<file path="src/rtl/clock_ctrl.sv">
// clock_ctrl: clock-enable sequencer for the catalog clock.
// Issues a one-cycle tick every div_eff cycles of clk, where
// div_eff = (div_cur == 0) ? 1 : div_cur. Supports free run (en),
// stop-with-drain (en dropped mid-period) and single step (step).
// The divider may only be reloaded while idle.
//
// Ports:
//   clk        system clock, rising edge
//   rst        asynchronous active-high reset
//   en         level run request
//   step       one-cycle request for exactly one tick
//   div_load   load div_in into the divider (idle only)
//   div_in     new divider value
//   tick       one-cycle clock-enable pulse
//   running    high in RUN or DRAIN
//   busy       high in any state but IDLE
//   load_err   one-cycle pulse after a rejected div_load
//   div_cur    active divider value
//   tick_count total ticks issued, wraps silently
module clock_ctrl #(
  parameter int DIV_W       = 8,
  parameter int DEFAULT_DIV = 4,
  parameter int CNT_W       = 16
) (
  input  logic             clk,
  input  logic             rst,
  input  logic             en,
  input  logic             step,
  input  logic             div_load,
  input  logic [DIV_W-1:0] div_in,
  output logic             tick,
  output logic             running,
  output logic             busy,
  output logic             load_err,
  output logic [DIV_W-1:0] div_cur,
  output logic [CNT_W-1:0] tick_count
);

  typedef enum logic [1:0] {
    IDLE  = 2'd0,
    RUN   = 2'd1,
    DRAIN = 2'd2,
    STEP  = 2'd3
  } state_t;

  state_t           state;
  state_t           state_nxt;
  logic [DIV_W-1:0] cnt;
  logic [DIV_W-1:0] div_eff;
  logic             period_end;

  // A zero divider means "tick every cycle", never a stall.
  function automatic logic [DIV_W-1:0] eff_div(input logic [DIV_W-1:0] d);
    return (d == '0) ? DIV_W'(1) : d;
  endfunction

  assign div_eff    = eff_div(div_cur);
  assign period_end = (cnt == div_eff - DIV_W'(1));

  // Moore decode of registered state only; no input reaches these outputs.
  assign tick    = (state != IDLE) && period_end;
  assign running = (state == RUN) || (state == DRAIN);
  assign busy    = (state != IDLE);

  always_comb begin
    state_nxt = state;
    unique case (state)
      IDLE: begin
        if (en)        state_nxt = RUN;
        else if (step) state_nxt = STEP;
      end
      RUN: begin
        if (!en) state_nxt = period_end ? IDLE : DRAIN;
      end
      DRAIN: begin
        // Re-asserting en resumes the same period without a restart.
        if (en)              state_nxt = RUN;
        else if (period_end) state_nxt = IDLE;
      end
      STEP: begin
        if (period_end) state_nxt = IDLE;
      end
      default: state_nxt = IDLE;
    endcase
  end

  always_ff @(posedge clk or posedge rst) begin
    if (rst) begin
      state <= IDLE;
    end else begin
      state <= state_nxt;
    end
  end

  // Period counter: held at 0 in IDLE so every exit starts a fresh period.
  always_ff @(posedge clk or posedge rst) begin
    if (rst) begin
      cnt <= '0;
    end else if (state == IDLE) begin
      cnt <= '0;
    end else if (period_end) begin
      cnt <= '0;
    end else begin
      cnt <= cnt + DIV_W'(1);
    end
  end

  // Divider register and load rejection flag.
  always_ff @(posedge clk or posedge rst) begin
    if (rst) begin
      div_cur  <= DIV_W'(DEFAULT_DIV);
      load_err <= 1'b0;
    end else begin
      load_err <= div_load && (state != IDLE);
      if (div_load && (state == IDLE)) div_cur <= div_in;
    end
  end

  always_ff @(posedge clk or posedge rst) begin
    if (rst) begin
      tick_count <= '0;
    end else if (tick) begin
      tick_count <= tick_count + CNT_W'(1);
    end
  end

endmodule
</file>
<file path="config.mk">
export PLATFORM = asap7
export DESIGN_NAME = clock_ctrl
export DESIGN_NICKNAME = d
export VERILOG_FILES = /design/src/rtl/clock_ctrl.sv
export SDC_FILE = /design/constraint.sdc
export NUM_CORES = 1
export LEC_CHECK = 0
export ABC_AREA = 1
export BUFFER_PORTS_ARGS = -buffer_cell BUFx2_ASAP7_75t_R
export CELL_PAD_IN_SITES_DETAIL_PLACEMENT = 1
export CELL_PAD_IN_SITES_GLOBAL_PLACEMENT = 1
export CORE_MARGIN = 2
export CORE_UTILIZATION = 40
export CORNER = WC
export DETAILED_ROUTE_END_ITERATION = 8
export MAX_ROUTING_LAYER = M5
export PLACE_DENSITY = 0.73
export RECOVER_POWER = 100
export SKIP_LAST_GASP = 1
export SYNTH_ARGS = -nofsm -noshare
export SYNTH_HDL_FRONTEND = slang
export SYNTH_SLANG_ARGS = --single-unit
</file>
<file path="constraint.sdc">
# times in ps, capacitances in fF
create_clock -name clk -period 1240 [get_ports clk]
set_input_delay 124 -clock clk [delete_from_list [all_inputs] [get_ports clk]]
set_output_delay 124 -clock clk [all_outputs]
set_load 2 [all_outputs]
</file>
==> results of run 1 <==
[metal layers]
layer | vias up | global-route usage (%)
M1 | 922 | -
M2 | 1264 | 9.56
M3 | 76 | 8.82
M4 | 19 | 3.07
M5 | 0 | 1.51
M6 | 0 | -
M7 | - | -
[how the worst max path moves through the flow]
stage | start | to | slack [ps] | cells after the start
after floorplan | div_cur[5]$_DFFE_PP0P_ | tick | 706 | 8
after global routing | div_cur[3]$_DFFE_PP0P_ | tick | 475 | 11
after detailed placement | div_cur[3]$_DFFE_PP0P_ | tick | 628 | 11
after CTS | div_cur[3]$_DFFE_PP0P_ | tick | 526 | 11
after global placement | div_cur[3]$_DFFE_PP0P_ | tick | 634 | 9
final | div_cur[3]$_DFFE_PP0P_ | tick | 522 | 11
[layout by cell type, fill, tap and decap left out]
cell type    Yosys  final
AND2x2           6      6
AO21x1          10     10
TIEHIx1          1     35
NOR3x2           1      1
DFFASRHQNx1     35     35
AO31x2           1      1
AOI211x1         1      1
NAND3x1          7      9
INVx1           25     37
XOR2x2          26     26
NOR3x1           4      4
OAI21x1         33     33
INVx5            0      1
AND3x1          10     10
NOR2x1          26     28
BUFx8            0      1
NAND2x1         30     32
OR3x1            2      2
AOI21x1          6      6
XNOR2x2          4      4
OA21x2           3      3
NAND2x2          4      2
BUFx2            3     46
[area by class of cell]
cell class,instances,share of cell area (%)
Clock inverter,1,0.240
Clock buffer,7,1.44
Tie cell,35,3.60
Inverter,37,3.81
Multi-Input combinational cell,178,48.1
Sequential cell,35,31.2
Tap cell,68,4.67
Timing Repair Buffer,40,6.87
[Yosys cell counts, types with 4 or more instances]
cell type    count
INVx1           25
AND2x2           6
NOR2x1          26
AND3x1          10
OAI21x1         33
AOI21x1          6
XOR2x2          26
INVx2           12
NAND3x1          7
NOR3x1           4
NAND2x1         30
NAND2x2          4
XNOR2x2          4
AO21x1          10
DFFASRHQNx1     35
[power by group]
group | switching, mW | internal [mW]
Clock | 0.00921 | 0.00639
Combinational | 0.0448 | 0.0339
Sequential | 0.00903 | 0.0291
[sequential cells by signal, summed over array words and instances (netlist names)]
signal and count:
tick_count 16, cnt 8, div_cur 8, state 2, load_err 1
[cell families after synthesis]
kind of cell              Yosys count  share of synthesized area, %
xor gates and xnor gates           30                          13.0
DFF                                35                          36.0
other                               1                         0.119
and+or+nand+nor                    94                          27.1
buffers and inverters              44                          7.19
AOI/OAI and AO/OA                  54                          16.6
[critical path, cell delays in order, from the launching register on]
cell	delay, ps
DFFASRHQNx1	144
NAND2x2	36
NOR2x1	31
NAND3x1	46
NOR2x1	35
AOI21x1	38
NAND2x1	28
INVx1	21
NOR2x1	18
NAND2x1	23
NOR3x1	38
BUFx2	55
==> results.yml, run 1 <==
cells_and_area:
  fillerInstances: 642
  multi_input_area_um2: 20.4
  fin_area_um2: 42.5
  nNetsFinal: 345
  utilization_pct: 48.7
  drive_gt1_share_pct: 27.3
  synthToLayoutAreaGrowth_pct: 15.1
  antenna_cells: 0
  seqCellArea_um2: 13.3
  instances_no_fill: 401
clocking:
  cts_hold_buf: 0
  htreeDepth: 2
  clockRootBuffer: "BUFx2"
  clockBufferDepth: 2
  cts_tree: "built"
  postCtsSetupBuffers: 0
  path_clk_slew_ps: 53
  ctsResizeCount: 0
  cts.sinks: 35
  cts_buffers: 5
  clock_latency_ps: 80
yosys:
  synth.top_cell.area_share_pct: 36.0
  netlist_instances: 258
  synth_area_per_cell_um2: 0.143
  synthFlopType: "DFFASRHQNx1"
  ys_ff_latch: 35
  synth_cell_types: 27
  yosys_warnings: 1
  synthArstFlopShare_pct: 100
  synth_area_leaders: "DFFASRHQNx1, XOR2x2, OAI21x1"
  synth_top_cell_by_area: "DFFASRHQNx1"
  synth_area_um2: 36.9
  ys_seq_area_share_pct: 36.0
routing:
  viasPerCell: 5.69
  wl_m4_um: 76
  routed_wl_um: 656
  remaining_drc_errors: 0
  dr.pass1.iters: 2
  routed.top_layer: "M5"
  drt_iter0_drc: 42
  vias: 2281
  wl_m3_um: 306
  wl_per_cell_um: 1.64
  m2_length_um: 256
  drt.antenna.violating_nets: 0
status:
  status: "finished with violations"
  violations: "slew limit"
placement:
  dp_slack_ps: 628
  placed_area_um2: 42.4
  dpl.cell_count: 393
  dp_hpwl_um: 524
  io_buffer_count: 40
  place.gp.congestion: 0.574
critical_path:
  ff2ff_setup_slack_ps: 540
  r2r-end: "cnt[6]$_DFF_PP0_"
  crit_arrival_ps: 594
  r2r_start: "div_cur[3]$_DFFE_PP0P_"
  crit_type: "register to output pin"
  reg2regPathDepth: 11
  crit_required_ps: 1116
  cp_max_fo: 6
  critPathCaptureType: "output pin"
  cp-start-kind: "register"
sta:
  rsz0062_at_grt: "no"
  hold_violations: 0
  relSlewSlack_pct: -48.3
  finalMaxSlewViolations: 36
  tightestPinTransition_ps: 475
  finClkSkew_ps: 9.20
  setup_viol: 0
  setup_slack_ps: 522
  hold_slack_ps: 83.3
  tns_ps: 0
  max_freq_mhz: 1390
  finalCriticalPeriod_ps: 718
  period_share_pct: 57.9
min_path:
  min_to: "div_cur[7]$_DFFE_PP0P_"
  min_path_type: "input pin to register"
  holdPathStages: 3
  worstHoldStart: "div_in[7]"
power_and_ir_drop:
  p_leak_nw: 411
  ir_worst_vdd_v: 0.000752
  totalPowerFinal_uw: 133
  power_density_nw_per_um2: 3130
global_routing:
  grt_start_max_net_pins: 36
  grt_pass1_wl_um: 1090
  overflow: 0
  grt_pass1_vias: 2287
  grt.total_usage_pct: 6.08
floorplan:
  dieHeight_um: 13.6
  ios: 41
  die_area_um2: 185
  core-area_um2: 87.2
  die_w_um: 13.6
  initial_core_util_pct: 42.3
  fp-row-count: 34
job:
  maxCapViolCount: 0
Note: power is estimated with default switching activity, not from simulation.
==> inputs of run 2 (changes only) <==
- ABC_AREA: 1 -> 0
- PLACE_DENSITY: 0.73 -> 0.77
- clock period: 1240 -> 610 ps (I/O delays scaled with it)
==> run 2 against run 1 <==
  * The run now ends clean
  * Setup slack lost 490 ps
  * Cell count shrank 11%
  * Synthesized area shrank 16%
  * Die area shrank 11%
  * Sequential share of layout area grew 3.6 points
  * Cell area shrank 10%
  * Non-clock buffer count grew 13
  * Routed wire length shrank 4.6%
  * Combinational power grew 49%
  * Total power grew 71%
  * Worst hold slack lost 75 ps
  * Sequential power grew 99%
==> results.yml, run 2 <==
status:
  status: "complete, no violations"
yosys:
  synth_common_cells: "DFFASRHQNx1, INVx1, AO21x1"
  synth_area_per_cell_um2: 0.152
  synth_cell_types: 44
  ys_seq_area_share_pct: 42.7
  synth_area_leaders: "DFFASRHQNx1, XNOR2x2, XNOR2x1"
  yosys_warnings: 1
  synthArstFlopShare_pct: 100
  netlist_instances: 205
  synthFlopType: "DFFASRHQNx1"
  synth.top_cell.area_share_pct: 42.7
  yosysMostFrequentCell: "DFFASRHQNx1"
  ys_ff_latch: 35
  synth_top_cell_by_area: "DFFASRHQNx1"
  synth_area_um2: 31.1
cells_and_area:
  largest_register: "tick_count"
  multi_input_area_um2: 15.3
  utilization_pct: 50.3
  nNetsFinal: 303
  synthToLayoutAreaGrowth_pct: 22.4
  fillerInstances: 533
  fin_area_um2: 38.1
  antenna_cells: 0
  mostFrequentLayoutCells: "BUFx2, DFFASRHQNx1, TIEHIx1"
  drive_gt1_share_pct: 38.8
  final_common_cell: "BUFx2"
  largest_register_ffs: 16
  reg.largest.list: "tick_count x16, cnt x8, div_cur x8"
  seqCellArea_um2: 13.3
power_and_ir_drop:
  ir_worst_vdd_v: 0.00162
  power_density_nw_per_um2: 5980
  p_leak_nw: 380
min_path:
  min_path_type: "input pin to register"
  worstHoldStart: "div_in[6]"
clocking:
  cts.sinks: 35
  cts_tree: "built"
  clockBufferDepth: 2
  ctsResizeCount: 0
  clockRootBuffer: "BUFx2"
  clock_latency_ps: 77
  htreeDepth: 2
  cts_buffers: 5
  path_clk_slew_ps: 50
sta:
  max_freq_mhz: 1730
  setup_slack_ps: 30.7
  finClkSkew_ps: 7.85
  setup_viol: 0
  hold_slack_ps: 8.68
  tightestPinTransition_ps: 191
  finalCriticalPeriod_ps: 579
  period_share_pct: 95.0
  finalMaxSlewViolations: 0
  tns_ps: 0
  relSlewSlack_pct: 40.2
  rsz0062_at_grt: "no"
  hold_violations: 0
critical_path:
  critPathCaptureType: "output pin"
  crit_arrival_ps: 518
  crit_chain: "BUFx2 > AND4x2 > AND5x1 > AOI211x1 > AO21x2 > NAND3x2 > INVx1 > BUFx2"
  crit_required_ps: 549
  cp_max_fo: 7
  cp_top_family: "simple AND/OR/NAND/NOR gates"
  r2r_start: "div_cur[5]$_DFFE_PP0P_"
  crit_slowest_cell: "DFFASRHQNx1"
  crit_path_start: "div_cur[2]$_DFFE_PP1P_"
  crit_type: "register to output pin"
  crit_buf_inv: 3
  cp-start-kind: "register"
  slowest_delay_ps: 89
  crit_top_cell: "BUFx2"
routing:
  routed_wl_um: 626
  drt_iter0_drc: 57
  viasPerCell: 5.99
  drt.antenna.violating_nets: 0
  wl_per_cell_um: 1.76
  vias: 2125
  remaining_drc_errors: 0
  dr.pass1.iters: 2
global_routing:
  overflow: 0
  grt.total_usage_pct: 6.13
  grt_pass1_wl_um: 1010
  grt_start_max_net_pins: 23
  grt_pass1_vias: 2059
floorplan:
  initial_core_util_pct: 41.1
  core-area_um2: 75.6
  dieHeight_um: 12.8
  fp-row-count: 32
  ios: 41
  die_w_um: 12.8
  die_area_um2: 164
placement:
  place.gp.congestion: 0.612
  dp_slack_ps: 43.2
  dp_hpwl_um: 490
  io_buffer_count: 40
  placed_area_um2: 36.5
job:
  maxCapViolCount: 0
==> run 2: changes by cell type after synthesis, sizes merged, moves of 4 or more <==
cell / change
OA21: +5
NOR2: -23
OAI21: -29
OR4: +8
NAND2: -25
NAND3: -5
INV: -4
XNOR2: +15
AOI21: -4
XOR2: -22
AND4: +4
NOR3: -5
OR3: +8
==> run 2: repair_timing <==
action,CTS,global route
hold endpoints to repair,12,0
endpoints found under the setup margin,1,0
setup buffers,10,0
hold buffers,1,0
==> run 2: layout make-up <==
cell class	count	area share [%]
clock buffer	8	2.07
inverter	33	3.79
multi-input combinational	127	40.1
sequential	35	34.9
tap	64	4.90
tie	35	4.02
timing repair buffer	53	10.3
==> run 2: cell families after synthesis <==
| kind of cell | synth area share (%) |
|---|---|
| AOI/OAI and AO/OA | 14.3 |
| xor gates and xnor gates | 12.2 |
| adders and majority gates | 0.422 |
| buffers and inverters | 8.11 |
| DFF | 42.7 |
| other | 0.141 |
| and+or+nand+nor | 22.1 |
==> run 2: report_power, final <==
part	leakage (nW)	switching (mW)	internal, mW
logic	293	0.0540	0.0635
clock network	12.3	0.0171	0.0164
registers	74.4	0.0175	0.0587
total	380	0.0886	0.139
==> run 2: through the flow <==
stage          std cells  power [mW]
2_1_floorplan        239       0.174
3_3_place_gp         336       0.187
3_5_place_dp         336       0.189
4_1_cts              355       0.231
5_1_grt              355       0.238
6_report             355       0.227
==> run 2: worst paths after layout <==
check	endpoint	slack (ps)	cells past startpoint
max	tick	31	8
min	div_cur[6]$_DFFE_PP0P_	9	2
max reg2reg	tick_count[5]$_DFFE_PP0P_	32	9
min reg2reg	tick_count[15]$_DFFE_PP0P_	102	2
max in group asynchronous	tick_count[7]$_DFFE_PP0P_	389	4
min in group asynchronous	div_cur[7]$_DFFE_PP0P_	48	3
==> run 2: metal layers <==
metal / vias to the layer above / global-route usage [%] / wire [µm]
M1: 807 / - / -
M2: 1166 / 9.11 / 221
M3: 104 / 9.36 / 306
M4: 48 / 2.30 / 56
M5: 0 / 2.28 / 42
M6: 0 / - / 0
M7: - / - / 0
